[src/rtl/pedestrian_crossing_unit_pkg.sv]
// rtl/pedestrian_crossing_unit_pkg.sv - shared states, light codes and decode helper for the crossing unit
package pedestrian_crossing_unit_pkg;

    typedef enum logic [2:0] {
        IDLE,
        REQUESTED,
        WAIT_RED,
        WALK,
        CLEAR,
        FAULT
    } ped_state_e;

    localparam logic [2:0] LIGHT_RED    = 3'b100;
    localparam logic [2:0] LIGHT_YELLOW = 3'b010;
    localparam logic [2:0] LIGHT_GREEN  = 3'b001;

    // Exactly one of R/Y/G lit is the only legal controller output.
    function automatic logic light_legal(input logic [2:0] ryg);
        return (ryg == LIGHT_RED) || (ryg == LIGHT_YELLOW) || (ryg == LIGHT_GREEN);
    endfunction

endpackage

[src/rtl/pedestrian_crossing_unit_if.sv]
// rtl/pedestrian_crossing_unit_if.sv - link between traffic_light_controller and the crossing unit
interface pedestrian_crossing_unit_if;

    logic red_light_active;
    logic yellow_light_active;
    logic green_light_active;
    logic pedestrian_button_pressed;

    modport master (
        output red_light_active,
        output yellow_light_active,
        output green_light_active,
        input  pedestrian_button_pressed
    );

    modport slave (
        input  red_light_active,
        input  yellow_light_active,
        input  green_light_active,
        output pedestrian_button_pressed
    );

endinterface

[src/rtl/pedestrian_crossing_unit_button_debouncer.sv]
// rtl/pedestrian_crossing_unit_button_debouncer.sv - kerb button synchronizer and press qualifier
module button_debouncer #(
    parameter int DEBOUNCE_CYCLES = 4
) (
    input  logic clock_signal,
    input  logic reset_n_signal,
    input  logic raw_button_input,
    output logic press_pulse
);

    localparam int CW = $clog2(DEBOUNCE_CYCLES + 1);
    localparam logic [CW-1:0] CNT_MAX = CW'(DEBOUNCE_CYCLES);

    logic          sync1_q, sync1_d;
    logic          sync2_q, sync2_d;
    logic [CW-1:0] cnt_q, cnt_d;
    logic          pulse_q, pulse_d;

    // Count consecutive high samples, saturating so a held button fires only once.
    always_comb begin
        sync1_d = raw_button_input;
        sync2_d = sync1_q;
        cnt_d   = cnt_q;
        if (!sync2_q) begin
            cnt_d = '0;
        end else if (cnt_q != CNT_MAX) begin
            cnt_d = cnt_q + CW'(1);
        end
        pulse_d = (cnt_d == CNT_MAX) && (cnt_q != CNT_MAX);
    end

    // Register synchronizer, counter and the single-cycle press pulse.
    always_ff @(posedge clock_signal) begin
        if (!reset_n_signal) begin
            sync1_q <= 1'b0;
            sync2_q <= 1'b0;
            cnt_q   <= '0;
            pulse_q <= 1'b0;
        end else begin
            sync1_q <= sync1_d;
            sync2_q <= sync2_d;
            cnt_q   <= cnt_d;
            pulse_q <= pulse_d;
        end
    end

    assign press_pulse = pulse_q;

endmodule

[src/rtl/pedestrian_crossing_unit.sv]
// rtl/pedestrian_crossing_unit.sv - pedestrian lamps, request and light-fault supervision
module pedestrian_crossing_unit
    import pedestrian_crossing_unit_pkg::*;
#(
    parameter int DEBOUNCE_CYCLES = 4,
    parameter int WALK_CYCLES     = 8,
    parameter int CLEAR_CYCLES    = 6
) (
    input  logic                                  clock_signal,
    input  logic                                  reset_n_signal,
    input  logic                                  raw_button_input,
    pedestrian_crossing_unit_if.slave             link,
    output logic                                  walk_light_active,
    output logic                                  dont_walk_light_active,
    output logic [$clog2(CLEAR_CYCLES+1)-1:0]     clearance_countdown,
    output logic                                  light_fault_detected
);

    localparam int TW = $clog2(WALK_CYCLES + 1);
    localparam int DW = $clog2(CLEAR_CYCLES + 1);
    localparam logic [TW-1:0] WALK_LAST = TW'(WALK_CYCLES - 1);
    localparam logic [DW-1:0] CLEAR_MAX = DW'(CLEAR_CYCLES);

    logic          press;
    logic          red, yellow, green, legal, red_rise;
    ped_state_e    state_q, state_d;
    logic          request_q, request_d;
    logic          walk_q, walk_d;
    logic          dont_walk_q, dont_walk_d;
    logic [DW-1:0] cd_q, cd_d;
    logic [TW-1:0] timer_q, timer_d;
    logic          pending_q, pending_d;
    logic          fault_q, fault_d;
    logic          red_prev_q, red_prev_d;

    button_debouncer #(.DEBOUNCE_CYCLES(DEBOUNCE_CYCLES)) u_debouncer (
        .clock_signal     (clock_signal),
        .reset_n_signal   (reset_n_signal),
        .raw_button_input (raw_button_input),
        .press_pulse      (press)
    );

    assign red      = link.red_light_active;
    assign yellow   = link.yellow_light_active;
    assign green    = link.green_light_active;
    assign legal    = light_legal({red, yellow, green});
    assign red_rise = red && !red_prev_q;

    // Next-state and registered-output logic; a bad light combination overrides everything.
    always_comb begin
        state_d     = state_q;
        request_d   = request_q;
        walk_d      = walk_q;
        dont_walk_d = dont_walk_q;
        cd_d        = cd_q;
        timer_d     = timer_q;
        pending_d   = pending_q;
        fault_d     = fault_q;
        red_prev_d  = red;
        if (!legal || state_q == FAULT) begin
            state_d     = FAULT;
            fault_d     = 1'b1;
            request_d   = 1'b0;
            walk_d      = 1'b0;
            dont_walk_d = 1'b1;
            cd_d        = '0;
            timer_d     = '0;
            pending_d   = 1'b0;
        end else begin
            case (state_q)
                IDLE: begin
                    walk_d      = 1'b0;
                    dont_walk_d = 1'b1;
                    cd_d        = '0;
                    if (press || pending_q) begin
                        state_d   = REQUESTED;
                        request_d = 1'b1;
                        pending_d = 1'b0;
                    end
                end
                REQUESTED: begin
                    if (yellow || red) begin
                        state_d   = WAIT_RED;
                        request_d = 1'b0;
                    end
                end
                WAIT_RED: begin
                    if (press) pending_d = 1'b1;
                    if (red_rise) begin
                        state_d     = WALK;
                        walk_d      = 1'b1;
                        dont_walk_d = 1'b0;
                        timer_d     = WALK_LAST;
                    end
                end
                WALK: begin
                    if (press) pending_d = 1'b1;
                    if (!red) begin
                        state_d     = IDLE;
                        walk_d      = 1'b0;
                        dont_walk_d = 1'b1;
                        timer_d     = '0;
                    end else if (timer_q == '0) begin
                        state_d     = CLEAR;
                        walk_d      = 1'b0;
                        dont_walk_d = 1'b1;
                        cd_d        = CLEAR_MAX;
                    end else begin
                        timer_d = timer_q - TW'(1);
                    end
                end
                CLEAR: begin
                    if (press) pending_d = 1'b1;
                    if (!red || cd_q <= DW'(1)) begin
                        state_d     = IDLE;
                        dont_walk_d = 1'b1;
                        cd_d        = '0;
                    end else begin
                        cd_d        = cd_q - DW'(1);
                        dont_walk_d = !dont_walk_q;
                    end
                end
                default: begin
                    state_d = FAULT;
                end
            endcase
        end
    end

    // FSM state and all outputs are registered together.
    always_ff @(posedge clock_signal) begin
        if (!reset_n_signal) begin
            state_q     <= IDLE;
            request_q   <= 1'b0;
            walk_q      <= 1'b0;
            dont_walk_q <= 1'b1;
            cd_q        <= '0;
            timer_q     <= '0;
            pending_q   <= 1'b0;
            fault_q     <= 1'b0;
            red_prev_q  <= 1'b0;
        end else begin
            state_q     <= state_d;
            request_q   <= request_d;
            walk_q      <= walk_d;
            dont_walk_q <= dont_walk_d;
            cd_q        <= cd_d;
            timer_q     <= timer_d;
            pending_q   <= pending_d;
            fault_q     <= fault_d;
            red_prev_q  <= red_prev_d;
        end
    end

    assign link.pedestrian_button_pressed = request_q;
    assign walk_light_active              = walk_q;
    assign dont_walk_light_active         = dont_walk_q;
    assign clearance_countdown            = cd_q;
    assign light_fault_detected           = fault_q;

endmodule

[src/flat_wrapper.sv]
// flat-port wrapper written by rule: the top's interface ports become plain ports
module pedestrian_crossing_unit_flat import pedestrian_crossing_unit_pkg::*;
#(
    parameter int DEBOUNCE_CYCLES = 4,
    parameter int WALK_CYCLES     = 8,
    parameter int CLEAR_CYCLES    = 6
)
  (clock_signal, reset_n_signal, raw_button_input, walk_light_active, dont_walk_light_active, clearance_countdown, light_fault_detected, link_red_light_active, link_yellow_light_active, link_green_light_active, link_pedestrian_button_pressed);
  pedestrian_crossing_unit_if link_i ();
  input  logic clock_signal;
  input  logic reset_n_signal;
  input  logic raw_button_input;
  output logic walk_light_active;
  output logic dont_walk_light_active;
  output logic [$clog2(CLEAR_CYCLES+1)-1:0] clearance_countdown;
  output logic light_fault_detected;
  input wire logic [$bits(link_i.red_light_active)-1:0] link_red_light_active;
  input wire logic [$bits(link_i.yellow_light_active)-1:0] link_yellow_light_active;
  input wire logic [$bits(link_i.green_light_active)-1:0] link_green_light_active;
  output wire logic [$bits(link_i.pedestrian_button_pressed)-1:0] link_pedestrian_button_pressed;
  assign link_i.red_light_active = link_red_light_active;
  assign link_i.yellow_light_active = link_yellow_light_active;
  assign link_i.green_light_active = link_green_light_active;
  assign link_pedestrian_button_pressed = link_i.pedestrian_button_pressed;
  pedestrian_crossing_unit #(.DEBOUNCE_CYCLES(DEBOUNCE_CYCLES), .WALK_CYCLES(WALK_CYCLES), .CLEAR_CYCLES(CLEAR_CYCLES)) u_core (.clock_signal(clock_signal), .reset_n_signal(reset_n_signal), .raw_button_input(raw_button_input), .link(link_i), .walk_light_active(walk_light_active), .dont_walk_light_active(dont_walk_light_active), .clearance_countdown(clearance_countdown), .light_fault_detected(light_fault_detected));
endmodule
[config.mk]
export PLATFORM = ihp-sg13g2
export DESIGN_NAME = pedestrian_crossing_unit_flat
export DESIGN_NICKNAME = d
export VERILOG_FILES = /design/src/rtl/pedestrian_crossing_unit_pkg.sv /design/src/rtl/pedestrian_crossing_unit_if.sv /design/src/rtl/pedestrian_crossing_unit_button_debouncer.sv /design/src/rtl/pedestrian_crossing_unit.sv /design/src/flat_wrapper.sv
export SDC_FILE = /design/constraint.sdc
export NUM_CORES = 1
export LEC_CHECK = 0
export BUFFER_PORTS_ARGS = -buffer_cell sg13g2_buf_2
export CORE_UTILIZATION = 53
export DETAILED_ROUTE_END_ITERATION = 12
export PLACE_DENSITY_LB_ADDON = 0.15
export SLEW_MARGIN = 40
export SYNTH_ARGS = -nofsm -noshare
export SYNTH_HDL_FRONTEND = slang
export SYNTH_HIERARCHICAL = 1
export SYNTH_SLANG_ARGS = --single-unit
[constraint.sdc]
create_clock -name clock_signal -period 1.5 [get_ports clock_signal]
set_input_delay 0.15 -clock clock_signal [delete_from_list [all_inputs] [get_ports clock_signal]]
set_output_delay 0.15 -clock clock_signal [all_outputs]
set_load 0.1 [all_outputs]
==> results by group, run 1 <==
Cells and area
  – Final instance area: between 2000 and 3000 um2
  – Final-layout fill cell count: 218
  – Final cell count without fillers: 190
  – Ant. Diodes: 0
  – Core Util, Final: 61.9%
  – Final nets: 196
  – Multi-input gate area: 1130 um2
  – Share of layout cells above drive strength 1: 17.4%
  – P&R area growth vs syn: 10.8%
  – Register area: about 1100 um2

Die
  – Total I/O pin count: 13
  – Die width: around 100 um
  – Chip Height: 102 um
  – Site row count: 17
  – Die area: around 10000 um2
  – Core area: roughly 4300 um2
  – Tap Count: 0
  – Initial Util: 55.8%

STA
  – Skew final: approximately 0.014 ns
  – Fin. max-slew vios: 0
  – Actual slew at the worst max-slew pin: 0.299 ns
  – Post-route minimum period: around 1.3 ns
  – Final setup vio count: 0
  – Slew margin rel.: 88.1%
  – Hold Vio Cnt, Final: 0
  – Max Fclk: 794 MHz
  – Tcrit/Tclk final: between 80% and 90%
  – TNS Setup: 0 ns
  – Final critical-path setup slack: 0.240 ns
  – Unrepaired setup endpoints after global routing: false
  – Worst hold slack: 0.0884 ns
  – Max-fanout violation count: 0

Setup path
  – Critical Path Start: u_core/state_q[0]
  – WP data arrival: 1.36 ns
  – Worst reg2reg startpoint: u_core/state_q[0]
  – CP Launch Type: flop
  – Crit. End Element: flop
  – Required @ worst endpoint: 1.60 ns
  – Crit-path max FO: 8
  – Critical path type: reg -> reg

Logic synthesis
  – Top cells by area, synth: dfrbpq_1 45%, o21ai_1 5.7%, a21oi_1 4.2%, nor2_1 4.0%, nand2_1 3.1%
  – Yosys top cell by area: dfrbpq_1
  – Area share of the leading cell type in the synthesized netlist: a little under half
  – Mapped Cells: 150
  – Post-synthesis register bit count: 22
  – Number of warnings issued by yosys: 5
  – Distinct cells, synth: 33
  – Post-Syn Area: 2380 um2
  – Seq/Total Area, Yosys: 45.3%
  – Avg Cell Area, Syn: 15.8 um2

Routing
  – DR pass1 iterations: 4
  – DR vias/cell: 6.20
  – Initial DRC Count: 91
  – Drt wl/cell: 21.6 um
  – DR DRC count: 0
  – Post-detailed-route count of antenna-violating nets: 0
  – Routed vias: 1178
  – Drt total wl: slightly above 4000 um

Power
  – VDD IR max: 3.00 mV
  – Leakage: 113 nW
  – Tot Pwr: 1.20 mW
  – Power density cells: 455 nW/um2

Global route
  – Largest net degree at the start of global routing: 9
  – First-pass GRT wire length: 6670 um
  – GRT Total Usage: 5.84%
  – Vias in the first global route: 1136
  – Antenna violations before repair: 0
  – Global route total overflow: 0

Clock tree
  – Post-CTS Repair Setup Buffers: 0
  – Root Driver: buf_2
  – Hold-fix buffers, CTS: 0
  – Worst-path clk slew: 0.08 ns
  – Num CTS Buffers: 5
  – H-tree depth: 2
  – Clock buffer depth: 2
  – Clock latency on the worst-skew pair: 0.21 ns
  – CTS tree: done
  – Post_cts resized: 0
  – Clk sinks: 22

Place
  – Place WS: 0.286 ns
  – DP HPWL: a little over 3000 um
  – Placed Area: roughly 2600 um2
  – Placed cells: 183
  – RePlAce Congestion: 0.460
  – Port-buffer cells: 12

Status
  – Status: finished, final reports clean

Run
  – Max_cap viols: 0

Worst hold path
  – Hold_sp: raw_button_input
  – Hold crit path type: in -> reg
==> logic make-up (layout without fill, tap and decap cells) <==
kind of cell    Yosys count  in the layout  synth area share [%]
buf+inv                  14             34                  6.41
flops                    22             22                  45.3
compound gates           35             35                  15.0
other cells               2             22                 0.611
xor+xnor                  3              3                  1.83
mux                       2              2                  1.53
simple gates             72             72                  29.2
==> sequential cells by signal (all words and copies together) (netlist names) <==
register / cells
u_core/red_prev_q: 1
u_core/light_fault_detected: 1
u_core/link.pedestrian_button_pressed: 1
u_core/u_debouncer/cnt_q: 3
u_core/u_debouncer/sync1_q: 1
u_core/dont_walk_light_active: 1
u_core/u_debouncer/press_pulse: 1
u_core/state_q: 3
u_core/clearance_countdown: 3
u_core/pending_q: 1
u_core/walk_light_active: 1
u_core/timer_q: 4
u_core/u_debouncer/sync2_q: 1
==> cell usage after synthesis, drive strengths merged <==
| library cell | n |
|---|---|
| nor3 | 8 |
| nand2b | 6 |
| xnor2 | 1 |
| a21oi | 12 |
| or3 | 1 |
| mux2 | 2 |
| dfrbpq | 22 |
| a21o | 3 |
| and3 | 1 |
| nand3b | 1 |
| nor2b | 5 |
| a221oi | 4 |
| nand3 | 6 |
| nor2 | 15 |
| buf | 6 |
| and2 | 6 |
| a22oi | 1 |
| inv | 8 |
| nor4 | 4 |
| nand4 | 1 |
| nand2 | 15 |
| xor2 | 2 |
| o21ai | 15 |
| tiehi | 2 |
| or2 | 3 |
==> where the power goes <==
group	switching, mW	internal, mW
sequential	0.0141	0.805
clock	0.134	0.0709
combinational	0.114	0.0588
==> layer usage <==
| layer | wire length [um] | track usage, % | share of wire (%) |
|---|---|---|---|
| Metal2 | 2130 | 15.5 | 52 |
| Metal3 | 1590 | 8.05 | 39 |
| Metal4 | 378 | 0.934 | 9.2 |
| Metal5 | 0 | 0 | 0 |
==> path summary, 6_finish.rpt <==
check / cells after the start / slack, ns / end
worst max register to register: 6 / 0.24 / u_core/state_q[2]
worst max-delay path: 6 / 0.24 / u_core/state_q[2]
worst min register to register: 1 / 0.28 / u_core/u_debouncer/sync2_q
worst min-delay path: 2 / 0.09 / u_core/u_debouncer/sync1_q
==> worst max-delay path: stages, from the launching register on <==
cell	delay (ns)
dfrbpq_1	0.26
buf_2	0.13
nand2b_1	0.12
nor4_2	0.28
nor4_2	0.14
a21o_1	0.14
a21oi_2	0.06
==> layout make-up <==
| cell class | instances | area share [%] |
|---|---|---|
| clock buffer | 5 | 1.72 |
| inverter | 8 | 1.65 |
| tie | 22 | 6.06 |
| multi-input combinational | 112 | 43.0 |
| clock inverter | 2 | 0.414 |
| timing repair buffer | 19 | 6.20 |
| sequential | 22 | 40.9 |
==> cells in the final DEF (no fill, tap or decap) <==
master	n
nor2_1	13
a221oi_1	4
a21oi_1	11
and3_1	1
nand2_1	10
buf_1	5
xor2_1	2
or3_1	1
dfrbpq_1	22
nor4_2	3
a21o_1	3
nor2b_1	4
nor4_1	1
xnor2_1	1
nor3_1	6
a21oi_2	1
inv_1	10
a22oi_1	1
tiehi	22
o21ai_1	15
or2_1	3
nand3b_1	1
nor2_2	2
buf_2	19
nand2_2	5
nor2b_2	1
nand4_1	1
mux2_1	2
and2_1	6
nand3_1	6
nand2b_1	6
nor3_2	2
Power figures use the tool's default switching activity.
==> run 2, diff against run 1 <==
clock period = 1.2 ns   (was 1.5 ns; I/O delays follow)
==> results by group, run 2 (same netlist as run 1, synthesis figures left out) <==
Status
  – Status: finished, final reports clean

Global route
  – Largest net degree at the start of global routing: 9
  – First-pass GRT wire length: 6800 um
  – GRT Total Usage: slightly below 6%
  – Antenna violations before repair: 0
  – Vias in the first global route: 1149
  – Global route total overflow: 0

Clock tree
  – CTS tree: done
  – Worst-path clk slew: 0.07 ns
  – Clock latency on the worst-skew pair: 0.20 ns
  – Clk sinks: 22
  – Num CTS Buffers: 5
  – Clock buffer depth: 2
  – Post-CTS Repair Setup Buffers: 0
  – H-tree depth: 2
  – Hold-fix buffers, CTS: 0
  – Post_cts resized: 0
  – Root Driver: buf_2

Worst hold path
  – Hold crit path type: in -> reg

Die
  – Core area: between 4000 and 5000 um2
  – Tap Count: 0
  – Die width: 102 um
  – Initial Util: roughly 56%
  – Total I/O pin count: 13
  – Die area: 10400 um2
  – Site row count: 17
  – Chip Height: 102 um

STA
  – Final setup vio count: 0
  – Post-route minimum period: 1.10 ns
  – Max-fanout violation count: 0
  – TNS Setup: 0 ns
  – Unrepaired setup endpoints after global routing: false
  – Actual slew at the worst max-slew pin: roughly 0.28 ns
  – Max Fclk: 906 MHz
  – Tcrit/Tclk final: 91.9%
  – Slew margin rel.: 88.8%
  – Final critical-path setup slack: 0.0968 ns
  – Fin. max-slew vios: 0
  – Skew final: 0.0106 ns
  – Hold Vio Cnt, Final: 0

Routing
  – Initial DRC Count: ~110
  – Drt total wl: 4110 um
  – DR vias/cell: 6.14
  – DR pass1 iterations: 4
  – DR DRC count: 0
  – Wire length on Metal2: 2000 um
  – Routed vias: around 1200
  – Metal3 wire length: between 1500 and 2000 um
  – Post-detailed-route count of antenna-violating nets: 0
  – DR WL Metal4: between 400 and 500 um
  – Drt wl/cell: 21.3 um

Power
  – Tot Pwr: 1.49 mW
  – VDD IR max: between 6 and 7 mV
  – Leakage: 111 nW
  – Power density cells: roughly 560 nW/um2

Cells and area
  – Share of layout cells above drive strength 1: 17.1%
  – P&R area growth vs syn: 11.9%
  – Largest register FFs: 4
  – Biggest register: u_core/timer_q
  – Ant. Diodes: 0
  – Multi-input gate area: 1130 um2
  – Final cell count without fillers: 193
  – Most frequent cells in the layout: 22 x dfrbpq_1, 22 x tiehi, 18 x buf_2
  – Final-layout fill cell count: 223
  – Register area: 1080 um2
  – Final nets: about 200

Place
  – Port-buffer cells: 12
  – RePlAce Congestion: 0.477
  – DP HPWL: 3280 um
  – Placed cells: 186
  – Place WS: 0.0722 ns

Setup path
  – Crit. End Element: flop
  – Required @ worst endpoint: ~1.3 ns
  – Crit-path max FO: 5
  – Critical path type: reg -> reg
  – WP data arrival: 1.20 ns
  – Reg2Reg Setup Slack: 0.1 ns
  – CP Launch Type: flop

Run
  – Max_cap viols: 0
[run 2: layout make-up]
cell class | instances | area share, %
Clock buffer | 5 | 1.71
Timing Repair Buffer | 22 | 7.16
Clock inverter | 2 | 0.409
Sequential cell | 22 | 40.5
Multi-Input combinational cell | 112 | 42.6
Inverter | 8 | 1.64
Tie cell | 22 | 6.00
[run 2: path summary, 6_finish.rpt]
kind | start | cells past startpoint | end
worst min-delay path | raw_button_input | 2 | u_core/u_debouncer/sync1_q
worst max-delay path | u_core/timer_q[1] | 5 | u_core/state_q[0]
worst max register to register | u_core/timer_q[1] | 5 | u_core/state_q[0]
worst min register to register | u_core/u_debouncer/sync1_q | 1 | u_core/u_debouncer/sync2_q
[run 2: power breakdown]
part,internal [mW],switching [mW]
Sequential,1.01,0.0164
Combinational,0.0780,0.147
Clock,0.0884,0.156
Total,1.17,0.320
[run 2: per-stage QoR]
step                      utilization, %  hold WS [ns]  cell area [um2]
after floorplan                        -         0.207             2520
after CTS                           62.5        0.0667             2660
after detailed placement            61.2         0.266             2600
after global routing                62.5        0.0467             2660
final                               62.5        0.0794             2660
after global placement              61.2         0.258             2600
[run 2: worst max-delay path, cell delays in order (launching register included)]
cell and delay, ns:
dfrbpq_1 0.23, nor4_2 0.21, nor3_1 0.10, nor4_2 0.23, nand2b_1 0.12, and3_1 0.11
[run 2: layer usage]
layer,part of all wire (%),vias up,track usage (%)
Metal1,-,597,-
Metal2,49,504,16.2
Metal3,40,84,8.15
Metal4,11,0,0.654
Metal5,0,-,0
